This design was run with modified .lib files in place of the original ASAP7 PDK's. Gate delays, capacitances and power were changed (see the excerpt below), so these are not the results of the original ASAP7. The PDK's .lef, .gds and wire RC files are unchanged.

[config.mk]
export PLATFORM = asap7
export DESIGN_NAME = spi_master_tx
export DESIGN_NICKNAME = d
export VERILOG_FILES = /design/src/rtl/spi_master_tx.sv
export SDC_FILE = /design/constraint.sdc
export NUM_CORES = 1
export LEC_CHECK = 0
export BUFFER_PORTS_ARGS = -buffer_cell BUFx2_ASAP7_75t_R
export CAP_MARGIN = 40
export CORE_MARGIN = 1
export CORE_UTILIZATION = 50
export CORNER = TC
export DETAILED_ROUTE_END_ITERATION = 6
export PLACE_DENSITY = 0.72
export SLEW_MARGIN = 5
export SYNTH_ARGS = -nofsm -noshare
export SYNTH_HDL_FRONTEND = slang
export SYNTH_SLANG_ARGS = --single-unit
export TC_NLDM_LIB_FILES = /design/modified/asap7sc7p5t_AO_RVT_TT_nldm_211120.lib /design/modified/asap7sc7p5t_INVBUF_RVT_TT_nldm_220122.lib /design/modified/asap7sc7p5t_OA_RVT_TT_nldm_211120.lib /design/modified/asap7sc7p5t_SIMPLE_RVT_TT_nldm_211120.lib /design/modified/asap7sc7p5t_SEQ_RVT_TT_nldm_220123.lib
[constraint.sdc]
# times in ps, capacitances in fF
create_clock -name sys_clk -period 220 [get_ports sys_clk]
set_input_delay 11 -clock sys_clk [delete_from_list [all_inputs] [get_ports sys_clk]]
set_output_delay 11 -clock sys_clk [all_outputs]
set_load 3 [all_outputs]
[src/rtl/spi_master_tx.sv]
// SPI mode-0 write-only master: accepts one word per valid/ready handshake and
// shifts it out MSB first on cs/sclk/mosi, with every output driven from a flop.
module spi_master_tx #(
    parameter int reg_width = 8,
    parameter int clk_div   = 4
) (
    input  logic                 sys_clk,
    input  logic                 rst,
    input  logic [reg_width-1:0] tx_data,
    input  logic                 tx_valid,
    output logic                 tx_ready,
    output logic                 busy,
    output logic                 done,
    output logic                 cs,
    output logic                 mosi,
    output logic                 sclk
);

    typedef enum logic [2:0] {
        IDLE,
        SETUP,
        HIGH,
        LOW,
        HOLD,
        GAP
    } state_t;

    localparam int pw = $clog2(clk_div + 1);
    localparam int bw = $clog2(reg_width);
    localparam logic [pw-1:0] phase_load = pw'(clk_div - 1);
    localparam logic [bw-1:0] bit_load   = bw'(reg_width - 1);

    state_t               state, state_nx;
    logic [pw-1:0]        phase, phase_nx;
    logic [bw-1:0]        bit_cnt, bit_nx;
    logic [reg_width-1:0] shift, shift_nx;

    logic accept;
    logic phase_end;
    logic cs_nx, sclk_nx, mosi_nx, ready_nx, busy_nx, done_nx;

    assign accept    = tx_valid && tx_ready;
    assign phase_end = (phase == '0);

    // NOTE: every signal gets its default before the case so no path can infer a latch.
    always_comb begin
        state_nx = state;
        phase_nx = phase;
        bit_nx   = bit_cnt;
        shift_nx = shift;

        if (state != IDLE && !phase_end)
            phase_nx = phase - 1'b1;

        case (state)
            IDLE: begin
                if (accept) begin
                    state_nx = SETUP;
                    phase_nx = phase_load;
                    bit_nx   = bit_load;
                    shift_nx = tx_data;
                end
            end
            SETUP: begin
                if (phase_end) begin
                    state_nx = HIGH;
                    phase_nx = phase_load;
                end
            end
            HIGH: begin
                if (phase_end) begin
                    phase_nx = phase_load;
                    if (bit_cnt == '0) begin
                        state_nx = HOLD;
                    end else begin
                        // Advance the data on the falling edge so it is stable for the next rise.
                        state_nx = LOW;
                        bit_nx   = bit_cnt - 1'b1;
                        shift_nx = {shift[reg_width-2:0], 1'b0};
                    end
                end
            end
            LOW: begin
                if (phase_end) begin
                    state_nx = HIGH;
                    phase_nx = phase_load;
                end
            end
            HOLD: begin
                if (phase_end) begin
                    state_nx = GAP;
                    phase_nx = phase_load;
                end
            end
            GAP: begin
                if (phase_end)
                    state_nx = IDLE;
            end
            default: state_nx = IDLE;
        endcase

        // Outputs are decoded from the next state so the flops present them in step with it.
        cs_nx    = !(state_nx inside {SETUP, HIGH, LOW, HOLD});
        sclk_nx  = (state_nx == HIGH);
        mosi_nx  = (state_nx inside {IDLE, GAP}) ? 1'b1 : shift_nx[reg_width-1];
        busy_nx  = (state_nx != IDLE);
        done_nx  = (state_nx == GAP) && (state != GAP);
        ready_nx = (state_nx == IDLE);
    end

    // NOTE: sequential state uses non-blocking assignments so all flops update together.
    always_ff @(posedge sys_clk) begin
        if (rst) begin
            state    <= IDLE;
            phase    <= '0;
            bit_cnt  <= '0;
            shift    <= '0;
            cs       <= 1'b1;
            sclk     <= 1'b0;
            mosi     <= 1'b1;
            tx_ready <= 1'b0;
            busy     <= 1'b0;
            done     <= 1'b0;
        end else begin
            state    <= state_nx;
            phase    <= phase_nx;
            bit_cnt  <= bit_nx;
            shift    <= shift_nx;
            cs       <= cs_nx;
            sclk     <= sclk_nx;
            mosi     <= mosi_nx;
            tx_ready <= ready_nx;
            busy     <= busy_nx;
            done     <= done_nx;
        end
    end

endmodule
[asap7_excerpts/config.mk]
# Excerpt of asap7/config.mk
# The design's config.mk overrides what is set with ?=.
export DONT_USE_CELLS          = *x1p*_ASAP7* *xp*_ASAP7*
export DONT_USE_CELLS          += SDF* ICG*
export MIN_ROUTING_LAYER       ?= M2
export MIN_CLK_ROUTING_LAYER   ?= M4
export MAX_ROUTING_LAYER       ?= M7
[asap7_excerpts/tech.lef]
# Excerpt of asap7/lef/asap7_tech_1x_201209.lef
LAYER M1
  TYPE ROUTING ;
  DIRECTION VERTICAL ;
  PITCH 0.036 ;
  WIDTH 0.018 ;
END M1
LAYER M2
  TYPE ROUTING ;
  DIRECTION HORIZONTAL ;
  WIDTH 0.018 ;
  PITCH 0.045 0.036 ;
END M2
LAYER M3
  TYPE ROUTING ;
  DIRECTION VERTICAL ;
  PITCH 0.036 ;
  WIDTH 0.018 ;
END M3
LAYER M4
  TYPE ROUTING ;
  DIRECTION HORIZONTAL ;
  PITCH 0.048 ;
  WIDTH 0.024 ;
END M4
LAYER M5
  TYPE ROUTING ;
  DIRECTION VERTICAL ;
  PITCH 0.048 ;
  WIDTH 0.024 ;
END M5
LAYER M6
  TYPE ROUTING ;
  DIRECTION HORIZONTAL ;
  PITCH 0.064 ;
  WIDTH 0.032 ;
END M6
LAYER M7
  TYPE ROUTING ;
  DIRECTION VERTICAL ;
  PITCH 0.064 ;
  WIDTH 0.032 ;
  TYPE ROUTING ;
  DIRECTION VERTICAL ;
END M7
# Excerpt of asap7/lef/asap7sc7p5t_28_R_1x_220121a.lef
SITE asap7sc7p5t
  CLASS CORE ;
  SIZE 0.054 BY 0.270 ;
END asap7sc7p5t
[asap7_excerpts/setRC.tcl]
# Excerpt of asap7/setRC.tcl
# Resistance in kohm and capacitance in fF, per um of wire. Final timing uses extracted values instead.
set_layer_rc -layer M2 -resistance 4.62311E-02 -capacitance 1.84542E-01
set_layer_rc -layer M3 -resistance 3.63251E-02 -capacitance 1.53955E-01
set_layer_rc -layer M4 -resistance 2.03083E-02 -capacitance 1.89434E-01
set_layer_rc -layer M5 -resistance 1.93005E-02 -capacitance 1.71593E-01
set_layer_rc -layer M6 -resistance 1.18619E-02 -capacitance 1.76146E-01
set_layer_rc -layer M7 -resistance 1.25311E-02 -capacitance 1.47030E-01
set_wire_rc -signal -resistance 3.23151E-02 -capacitance 1.73323E-01
set_wire_rc -clock -resistance 5.13971E-02 -capacitance 1.44549E-01
[asap7_excerpts/modified/cells.lib]
/* modified .lib: these are not the original PDK's values */
/* Excerpt of the modified library that the flow read. It holds, for a selection of cell families,
   the type with the most instances after synthesis. It also covers part of the worst setup path
   after synthesis. Some of that path's arcs have their delay table, with only the index points near
   the path's slews and loads. Further tables are examples, with their first few index points only.
   Units and nominal conditions, the same in each file, are given once. Everything else is left out.
   */
/* /design/modified/asap7sc7p5t_AO_RVT_TT_nldm_211120.lib (modified) */
library (asap7sc7p5t_AO_RVT_TT_nldm_211120) {
  delay_model : table_lookup;
  capacitive_load_unit (1,ff);
  leakage_power_unit : "1pW";
  time_unit : "1ps";
  voltage_unit : "1V";
  nom_voltage : 0.7;
  lu_table_template (delay_template_7x7_x1) {
    variable_1 : input_net_transition;
    variable_2 : total_output_net_capacitance;
  }
  cell (AO21x1_ASAP7_75t_R) {
    area : 0.08748;
    leakage_power () {
      value : 78.8665;
    }
    pin (Y) {
      direction : output;
      function : "(A1 * A2) + (B)";
      max_capacitance : 46.08;
      timing () {
        related_pin : "A1";
        timing_sense : positive_unate;
        timing_type : combinational;
        cell_rise (delay_template_7x7_x1) {
          index_1 ("10, 20");
          index_2 ("0.72, 1.44");
          values ( \
            "18.3056, 21.6731", \
            "20.4007, 23.7717" \
          );
        }
      }
    }
    pin (A1) {
      direction : input;
      capacitance : 0.572706;
    }
    pin (A2) {
      direction : input;
      capacitance : 0.587121;
    }
    pin (B) {
      direction : input;
      capacitance : 0.587859;
    }
  }
}
/* /design/modified/asap7sc7p5t_INVBUF_RVT_TT_nldm_220122.lib (modified) */
library (asap7sc7p5t_INVBUF_RVT_TT_nldm_211120) {
  lu_table_template (delay_template_7x7_x1) {
    variable_1 : input_net_transition;
    variable_2 : total_output_net_capacitance;
  }
  power_lut_template (power_template_7x7_x1) {
    variable_1 : input_transition_time;
    variable_2 : total_output_net_capacitance;
  }
  cell (BUFx6f_ASAP7_75t_R) {
    area : 0.1458;
    leakage_power () {
      value : 335.603;
    }
    pin (Y) {
      direction : output;
      function : "A";
      max_capacitance : 184.32;
      timing () {
        related_pin : "A";
        timing_sense : positive_unate;
        timing_type : combinational;
        cell_rise (delay_template_7x7_x1) {
          index_1 ("5, 10, 20, 40");
          index_2 ("5.76, 11.52, 23.04");
          values ( \
            "12.3195, 15.3813, 21.1033", \
            "13.5622, 16.6284, 22.35", \
            "15.9352, 18.9886, 24.7051", \
            "19.5773, 22.6643, 28.4093" \
          );
        }
      }
    }
    pin (A) {
      direction : input;
      capacitance : 1.31113;
    }
  }
  cell (INVx1_ASAP7_75t_R) {
    area : 0.04374;
    leakage_power () {
      value : 36.8343;
    }
    pin (Y) {
      direction : output;
      function : "!A";
      max_capacitance : 46.08;
      timing () {
        related_pin : "A";
        timing_sense : negative_unate;
        timing_type : combinational;
        cell_rise (delay_template_7x7_x1) {
          index_1 ("5, 10, 20");
          index_2 ("0.72, 1.44, 2.88");
          values ( \
            "5.11129, 7.28253, 11.5259", \
            "6.43753, 8.59577, 12.8115", \
            "8.57897, 11.2988, 15.6618" \
          );
        }
      }
      internal_power () {
        related_pin : "A";
        rise_power (power_template_7x7_x1) {
          index_1 ("5, 10");
          index_2 ("0.72, 1.44");
          values ( \
            "0.167775, 0.172165", \
            "0.160407, 0.164548" \
          );
        }
      }
    }
    pin (A) {
      direction : input;
      capacitance : 0.805906;
    }
  }
}
/* /design/modified/asap7sc7p5t_OA_RVT_TT_nldm_211120.lib (modified) */
library (asap7sc7p5t_OA_RVT_TT_nldm_211120) {
  lu_table_template (delay_template_7x7_x1) {
    variable_1 : input_net_transition;
    variable_2 : total_output_net_capacitance;
  }
  cell (OA21x2_ASAP7_75t_R) {
    area : 0.10206;
    leakage_power () {
      value : 131.588;
    }
    pin (Y) {
      direction : output;
      function : "(A1 * B) + (A2 * B)";
      max_capacitance : 92.16;
      timing () {
        related_pin : "A1";
        timing_sense : positive_unate;
        timing_type : combinational;
        cell_rise (delay_template_7x7_x1) {
          index_1 ("5, 10");
          index_2 ("1.44, 2.88, 5.76");
          values ( \
            "14.0934, 16.5575, 20.8344", \
            "15.1096, 17.572, 21.8436" \
          );
        }
      }
    }
    pin (A1) {
      direction : input;
      capacitance : 0.554684;
    }
    pin (A2) {
      direction : input;
      capacitance : 0.584891;
    }
    pin (B) {
      direction : input;
      capacitance : 0.572654;
    }
  }
}
/* /design/modified/asap7sc7p5t_SIMPLE_RVT_TT_nldm_211120.lib (modified) */
library (asap7sc7p5t_SIMPLE_RVT_TT_nldm_211120) {
  lu_table_template (delay_template_7x7_x1) {
    variable_1 : input_net_transition;
    variable_2 : total_output_net_capacitance;
  }
  power_lut_template (power_template_7x7_x1) {
    variable_1 : input_transition_time;
    variable_2 : total_output_net_capacitance;
  }
  cell (AND2x2_ASAP7_75t_R) {
    area : 0.08748;
    leakage_power () {
      value : 106.348;
    }
    pin (Y) {
      direction : output;
      function : "(A * B)";
      max_capacitance : 92.16;
    }
    pin (A) {
      direction : input;
      capacitance : 0.512326;
    }
    pin (B) {
      direction : input;
      capacitance : 0.557901;
    }
  }
  cell (AND3x2_ASAP7_75t_R) {
    area : 0.10206;
    pin (Y) {
      direction : output;
      function : "(A * B * C)";
      max_capacitance : 92.16;
      timing () {
        related_pin : "B";
        timing_sense : positive_unate;
        timing_type : combinational;
        cell_rise (delay_template_7x7_x1) {
          index_1 ("5, 10, 20");
          index_2 ("1.44, 2.88");
          values ( \
            "21.4861, 24.7372", \
            "22.3758, 25.6337", \
            "24.1631, 27.4071" \
          );
        }
      }
    }
    pin (A) {
      direction : input;
      capacitance : 0.625885;
    }
    pin (B) {
      direction : input;
      capacitance : 0.583853;
    }
    pin (C) {
      direction : input;
      capacitance : 0.619161;
    }
  }
  cell (NAND2x1_ASAP7_75t_R) {
    area : 0.08748;
    leakage_power () {
      value : 49.2672;
    }
    pin (Y) {
      direction : output;
      function : "(!A) + (!B)";
      max_capacitance : 46.08;
    }
    pin (A) {
      direction : input;
      capacitance : 1.24763;
    }
    pin (B) {
      direction : input;
      capacitance : 1.24782;
    }
  }
  cell (NAND3x2_ASAP7_75t_R) {
    area : 0.2916;
    pin (Y) {
      direction : output;
      function : "(!A) + (!B) + (!C)";
      max_capacitance : 92.16;
      timing () {
        related_pin : "A";
        timing_sense : negative_unate;
        timing_type : combinational;
        cell_fall (delay_template_7x7_x1) {
          index_1 ("40, 80");
          index_2 ("5.76, 11.52");
          values ( \
            "16.6998, 23.4786", \
            "21.1473, 30.1725" \
          );
        }
      }
    }
    pin (A) {
      direction : input;
      capacitance : 3.33124;
    }
    pin (B) {
      direction : input;
      capacitance : 3.25631;
    }
    pin (C) {
      direction : input;
      capacitance : 3.00468;
    }
  }
  cell (NOR2x1_ASAP7_75t_R) {
    area : 0.08748;
    leakage_power () {
      value : 63.1884;
    }
    pin (Y) {
      direction : output;
      function : "(!A * !B)";
      max_capacitance : 46.08;
      timing () {
        related_pin : "A";
        timing_sense : negative_unate;
        timing_type : combinational;
        cell_rise (delay_template_7x7_x1) {
          index_1 ("5, 10, 20");
          index_2 ("0.72, 1.44");
          values ( \
            "5.50771, 7.17269", \
            "6.40001, 8.07812", \
            "7.81672, 9.68403" \
          );
        }
      }
      internal_power () {
        related_pin : "B";
        rise_power (power_template_7x7_x1) {
          index_1 ("5, 10, 20");
          index_2 ("0.72, 1.44, 2.88");
          values ( \
            "0.234923, 0.239528, 0.242836", \
            "0.227475, 0.23456, 0.236525", \
            "0.222362, 0.226136, 0.230331" \
          );
        }
      }
    }
    pin (A) {
      direction : input;
      capacitance : 1.26171;
    }
    pin (B) {
      direction : input;
      capacitance : 1.28165;
    }
  }
  cell (OR3x1_ASAP7_75t_R) {
    area : 0.08748;
    leakage_power () {
      value : 57.2962;
    }
    pin (Y) {
      direction : output;
      function : "(A) + (B) + (C)";
      max_capacitance : 46.08;
    }
    pin (A) {
      direction : input;
      capacitance : 0.715726;
    }
    pin (B) {
      direction : input;
      capacitance : 0.669205;
    }
    pin (C) {
      direction : input;
      capacitance : 0.669551;
    }
  }
  cell (OR4x2_ASAP7_75t_R) {
    area : 0.11664;
    pin (Y) {
      direction : output;
      function : "(A) + (B) + (C) + (D)";
      max_capacitance : 92.16;
      timing () {
        related_pin : "C";
        timing_sense : positive_unate;
        timing_type : combinational;
        cell_fall (delay_template_7x7_x1) {
          index_1 ("20, 40");
          index_2 ("5.76, 11.52, 23.04");
          values ( \
            "43.7773, 52.5345, 67.6291", \
            "46.5758, 55.3421, 70.4263" \
          );
        }
      }
    }
    pin (A) {
      direction : input;
      capacitance : 0.719045;
    }
    pin (B) {
      direction : input;
      capacitance : 0.667408;
    }
    pin (C) {
      direction : input;
      capacitance : 0.663472;
    }
    pin (D) {
      direction : input;
      capacitance : 0.684543;
    }
  }
  cell (XNOR2x2_ASAP7_75t_R) {
    area : 0.16038;
    leakage_power () {
      value : 196.326;
    }
    pin (Y) {
      direction : output;
      function : "(A * B) + (!A * !B)";
      max_capacitance : 92.16;
      timing () {
        related_pin : "A";
        timing_sense : positive_unate;
        timing_type : combinational;
        when : "B";
        cell_rise (delay_template_7x7_x1) {
          index_1 ("5, 10, 20");
          index_2 ("1.44, 2.88, 5.76");
          values ( \
            "22.5675, 26.3761, 32.9167", \
            "23.7574, 27.5655, 34.1074", \
            "26.0743, 29.8697, 36.3873" \
          );
        }
      }
    }
    pin (A) {
      direction : input;
      capacitance : 1.02129;
    }
    pin (B) {
      direction : input;
      capacitance : 0.987365;
    }
  }
}
/* /design/modified/asap7sc7p5t_SEQ_RVT_TT_nldm_220123.lib (modified) */
library (asap7sc7p5t_SEQ_RVT_TT_nldm_220123) {
  lu_table_template (delay_template_7x7) {
    variable_1 : input_net_transition;
    variable_2 : total_output_net_capacitance;
  }
  power_lut_template (passive_power_template_7x1) {
    variable_1 : input_transition_time;
  }
  cell (DFFHQNx1_ASAP7_75t_R) {
    area : 0.2916;
    leakage_power () {
      value : 147.032;
    }
    pin (QN) {
      direction : output;
      function : "IQN";
      max_capacitance : 46.08;
      timing () {
        related_pin : "CLK";
        timing_sense : non_unate;
        timing_type : rising_edge;
        cell_rise (delay_template_7x7) {
          index_1 ("5, 10");
          index_2 ("5.76, 11.52");
          values ( \
            "58.402, 77.3098", \
            "59.7869, 78.6947" \
          );
        }
      }
    }
    pin (CLK) {
      direction : input;
      capacitance : 0.436757;
      internal_power () {
        when : "(!D * !QN)";
        fall_power (passive_power_template_7x1) {
          index_1 ("5, 10, 20");
          values ( \
            "0.659913, 0.655966, 0.649182" \
          );
        }
      }
    }
    pin (D) {
      direction : input;
      capacitance : 0.514116;
    }
    ff (IQN,IQNN) {
      clocked_on : "CLK";
      next_state : "!D";
    }
  }
}
(results with the modified .lib)
### Use of the excerpt's cells after synthesis

Cells by type:

| cell type | number | area (um^2) |
|---|---|---|
| INVx1 | 26 | 1.137 |
| DFFHQNx1 | 23 | 6.707 |
| NOR2x1 | 11 | 0.962 |
| OA21x2 | 8 | 0.816 |
| AO21x1 | 7 | 0.612 |
| AND2x2 | 6 | 0.525 |
| OR3x1 | 6 | 0.525 |
| NAND2x1 | 5 | 0.437 |
| BUFx6f | 4 | 0.583 |
| NAND3x2 | 2 | 0.583 |
| XNOR2x2 | 1 | 0.160 |
| OR4x2 | 1 | 0.117 |
| AND3x2 | 1 | 0.102 |
| types not in the excerpt (18) | 37 | 4.505 |
| all cells | 138 | 17.773 |

### Cell delays on the worst setup path before layout

Ideal clock, no wire load.

| launch | value |
|---|---|
| path kind | register to register |
| launch clock arrival | 0.0 ps |

Arcs:

| cell type | timing arc | transitions | input transition (ps) | output load (fF) | cell delay (ps) |
|---|---|---|---|---|---|
| DFFHQNx1 | CLK->QN | rise->rise | 0.0 | 7.31 | 62.1 |
| NAND3x2 | A->Y | rise->fall | 58.9 | 5.92 | 19.0 |
| OR4x2 | C->Y | fall->fall | 24.6 | 7.26 | 46.7 |
| NAND2x2 | B->Y | fall->rise | 27.4 | 1.94 | 11.9 |
| BUFx6f | A->Y | rise->rise | 12.6 | 6.59 | 14.6 |
| AO21x1 | A1->Y | rise->rise | 10.1 | 0.58 | 17.7 |
| AND3x2 | B->Y | rise->rise | 10.0 | 0.51 | 20.3 |

| end of the path | value |
|---|---|
| arrival time | 192.3 ps |
| data required time | 206.6 ps |
| path slack | 14.3 ps |

(results with the modified .lib)
==> summary.md <==
| Metric | Value |
|---|---|
| Number of global-route vias before repair | around 1,100 |
| Area of the core | 33.4 sq um |
| Dominant cell type by area after synthesis | DFFHQNx1_ASAP7_75t_R |
| Iteration-0 DRC count of the detailed router | 52 |
| Final worst-path cycle share | 94.3% |
| Net switching share of the total power | between 30% and 40% |
| Antenna fix cells | 0 |
| Number of distinct library cells after synthesis | 31 |
| Register area share after synthesis | 37.7% |
| Wire length of the first global-routing pass | between 400 and 500 um |
| Part of the power in combinational logic | a little over half |
| Die width | about 8 um |
| Classification of the worst-slack hold path | in -> reg |
| Vertical extent of the die | around 8 um |
| First-pass iteration count of the detailed router | 2 |
| GRT Util Overall | under 10% |
| Final cell utilization of the core | 61.4% |
| Post-detail-place hpwl | around 210 um |
| Proportion of power drawn by flip-flops and latches | between 30% and 40% |
| Static Leakage | approximately 13 nW |
| Most common cell after layout, fill and taps aside | INVx1_ASAP7_75t_R |
| Power density relative to cell area | roughly 33,000 nW/um^2 |
| Cell-internal power | between 0.4 and 0.5 mW |
| Fraction of synthesized cell area taken by the top area cell type | 37.7% |
| CTS root buf | BUFx2_ASAP7_75t_R |
| Maximum number of pins on one net before global-route repair | 18 |
| Post-synth net total | between 100 and 150 |
| Synthesized area | about 18 sq um |
| Area Growth Syn to Fin | 15.3% |
| CTS sink cnt | 23 |
| Top library cells by usage in the layout, fill and taps aside | INVx1_ASAP7_75t_R, DFFHQNx1_ASAP7_75t_R, BUFx2_ASAP7_75t_R |
| Routed wirelength normalized by instance count | between 1 and 1.5 um |
| Achievable Freq | 4820 MHz |
| Clock Power Share | approximately 8.4% |
| Total net switching power | around 0.27 mW |
| Slew at the pin with the worst max-slew slack | 74.8 ps |
| Maximum buffer depth of the clock tree | 2 |
| Final Wtd Congestion | around 0.48 |
| Clock transition time at the flip-flop clock pins of the worst setup and hold paths | between 20 and 30 ps |
| Overall routed net length | between 200 and 300 um |
| CP Data Required Time | around 250 ps |
| Vias per inst | ~5.9 |
| Port Buf Inserts | 16 |
| Residual overflow from global routing | 0 |
| Total of flip-flops plus latches after synthesis | 23 |
| Run status | completed |
| Number of standard cells after synthesis | 138 |
| TritonCTS clock tree | built |
| Number of levels the H-tree was split into | 1 |
| Setup crit start kind | flip-flop |
| Max-capacitance violation count | 0 |
| Floorplan die area | 63.4 sq um |
| Layout Skew | between 3 and 4 ps |
| Clock latency on the worst-skew pair | roughly 35 ps |
| RSZ-0062 raised after global routing | false |
| Reg-to-reg setup timing slack | about 13 ps |
| WP data arrival | 233 ps |
| Max-slew violation count | 0 |
| Yosys warns | 1 |
| Final Hold Vio Count | 0 |
| Highest net fanout along the worst path | 10 |
| Power Total | 0.686 mW |
| Total I/O pin count | 17 |
| Fraction of final layout cells with drive strength greater than 1 | a little over two fifths |
| Worst setup path class | reg -> reg |
| CTS Buf Count | 3 |
| Main area contributors after synthesis | DFFHQNx1_ASAP7_75t_R, INVx1_ASAP7_75t_R, OA22x2_ASAP7_75t_R |
| Resize count post-CTS | 0 |
| Antenna Nets Post-Route | 0 |
| Number of setup violations in the final report | 0 |
| Final critical-path required period | slightly above 200 ps |
| Starting Density | 53.3% |
| CP endpoint kind | flip-flop |
| Total Nets Final | about 170 |
| Site Rows | 21 |
| Via Count | ~1,200 |
| Worst IR Drop VDD | 15.9 mV |
| Post-route DRC violation count | 0 |
| Average cell area after synthesis | about 0.13 sq um |
| Setup TNS | 0 ps |
| Max-slew headroom at the worst pin | 76.6% |
## layer usage
metal  routed length [um]  vias to the layer above  global-route usage, %
M1                      -                      499                      -
M2                    118                      625                   13.4
M3                    134                       48                   11.8
M4                     17                       12                   2.05
M5                      9                        0                   1.56
M6                      0                        0                      0
M7                      0                        -                      0
## final cells by class
type | count | area (sq um)
Multi-Input combinational cell | 82 | 9.11
Sequential cell | 23 | 6.71
Fill cell | 183 | 12.9
Timing Repair Buffer | 25 | 1.94
Inverter | 26 | 1.14
Tap cell | 42 | 1.22
Clock buffer | 4 | 0.365
## flip-flops by register name (all words and copies together), names as in the netlist
register and cells:
bit_cnt 3, cs 1, sclk 1, tx_ready 1
shift 8, mosi 1, done 1, busy 1
phase 3, state 3
## synthesized netlist by cell type
cell type	count
XNOR2x2_ASAP7_75t_R	1
DFFHQNx1_ASAP7_75t_R	23
OR4x2_ASAP7_75t_R	1
OR3x1_ASAP7_75t_R	6
OA21x2_ASAP7_75t_R	8
BUFx3_ASAP7_75t_R	1
AND4x1_ASAP7_75t_R	2
AND3x4_ASAP7_75t_R	1
AND3x2_ASAP7_75t_R	1
OR4x1_ASAP7_75t_R	1
BUFx6f_ASAP7_75t_R	4
AO21x2_ASAP7_75t_R	1
BUFx2_ASAP7_75t_R	2
OR5x1_ASAP7_75t_R	1
OA22x2_ASAP7_75t_R	7
OR3x4_ASAP7_75t_R	1
OAI22x1_ASAP7_75t_R	1
INVx1_ASAP7_75t_R	26
NAND3x2_ASAP7_75t_R	2
AND5x2_ASAP7_75t_R	1
NOR2x1_ASAP7_75t_R	11
AO21x1_ASAP7_75t_R	7
OA211x2_ASAP7_75t_R	5
NAND2x1_ASAP7_75t_R	5
OAI21x1_ASAP7_75t_R	1
NOR2x2_ASAP7_75t_R	1
AND3x1_ASAP7_75t_R	5
AOI21x1_ASAP7_75t_R	3
OR2x2_ASAP7_75t_R	2
NAND2x2_ASAP7_75t_R	1
AND2x2_ASAP7_75t_R	6
## cells by family (layout without fill, tap and decap cells)
family                 Yosys count  in the layout  share of synthesized area, %
AO/OA/AOI/OAI                   33             33                          21.1
buffers and inverters           33             55                          11.0
flip-flops                      23             23                          37.7
AND/OR/NAND/NOR                 48             48                          29.3
XOR/XNOR                         1              1                         0.902
## timing repair
action / CTS / global route
endpoints found under the hold margin: 1 / 0
setup buffers: 0 / 0
hold buffers: 1 / 0
## power by group through the flow
stage | sequential (mW) | clock [mW] | combinational (mW)
2_1_floorplan | 0.254 | 0 | 0.342
3_3_place_gp | 0.261 | 0 | 0.368
3_5_place_dp | 0.262 | 0 | 0.371
4_1_cts | 0.255 | 0.0582 | 0.373
5_1_grt | 0.258 | 0.0611 | 0.389
6_report | 0.255 | 0.0574 | 0.373
## critical path, cell delays in order, from the launching register on
cell	delay, ps
DFFHQNx1_ASAP7_75t_R	66
NAND3x2_ASAP7_75t_R	19
OR4x2_ASAP7_75t_R	48
NAND2x2_ASAP7_75t_R	20
AO21x1_ASAP7_75t_R	21
AND3x2_ASAP7_75t_R	21
## final timing paths
path | start | endpoint | cells past startpoint
setup reg to reg | phase[1] | bit_cnt[1] | 5
setup / recovery | phase[1] | bit_cnt[1] | 5
hold reg to reg | shift[5] | shift[5] | 2
hold / removal | tx_data[5] | shift[5] | 5
## through the flow
step | cell area [sq um] | hold WS [ps] | setup WS [ps] | std cells
finish | 20.5 | 1.77 | 12.5 | 202
global placement | 20.0 | 37.7 | 18.4 | 197
detailed placement | 20.0 | 37.4 | 16.6 | 197
floorplan | 17.8 | 24.4 | 14.3 | 138
global route | 20.5 | 0.837 | 6.51 | 202
CTS | 20.5 | 2.35 | 14.2 | 202
(Power assumes the default switching activity.)
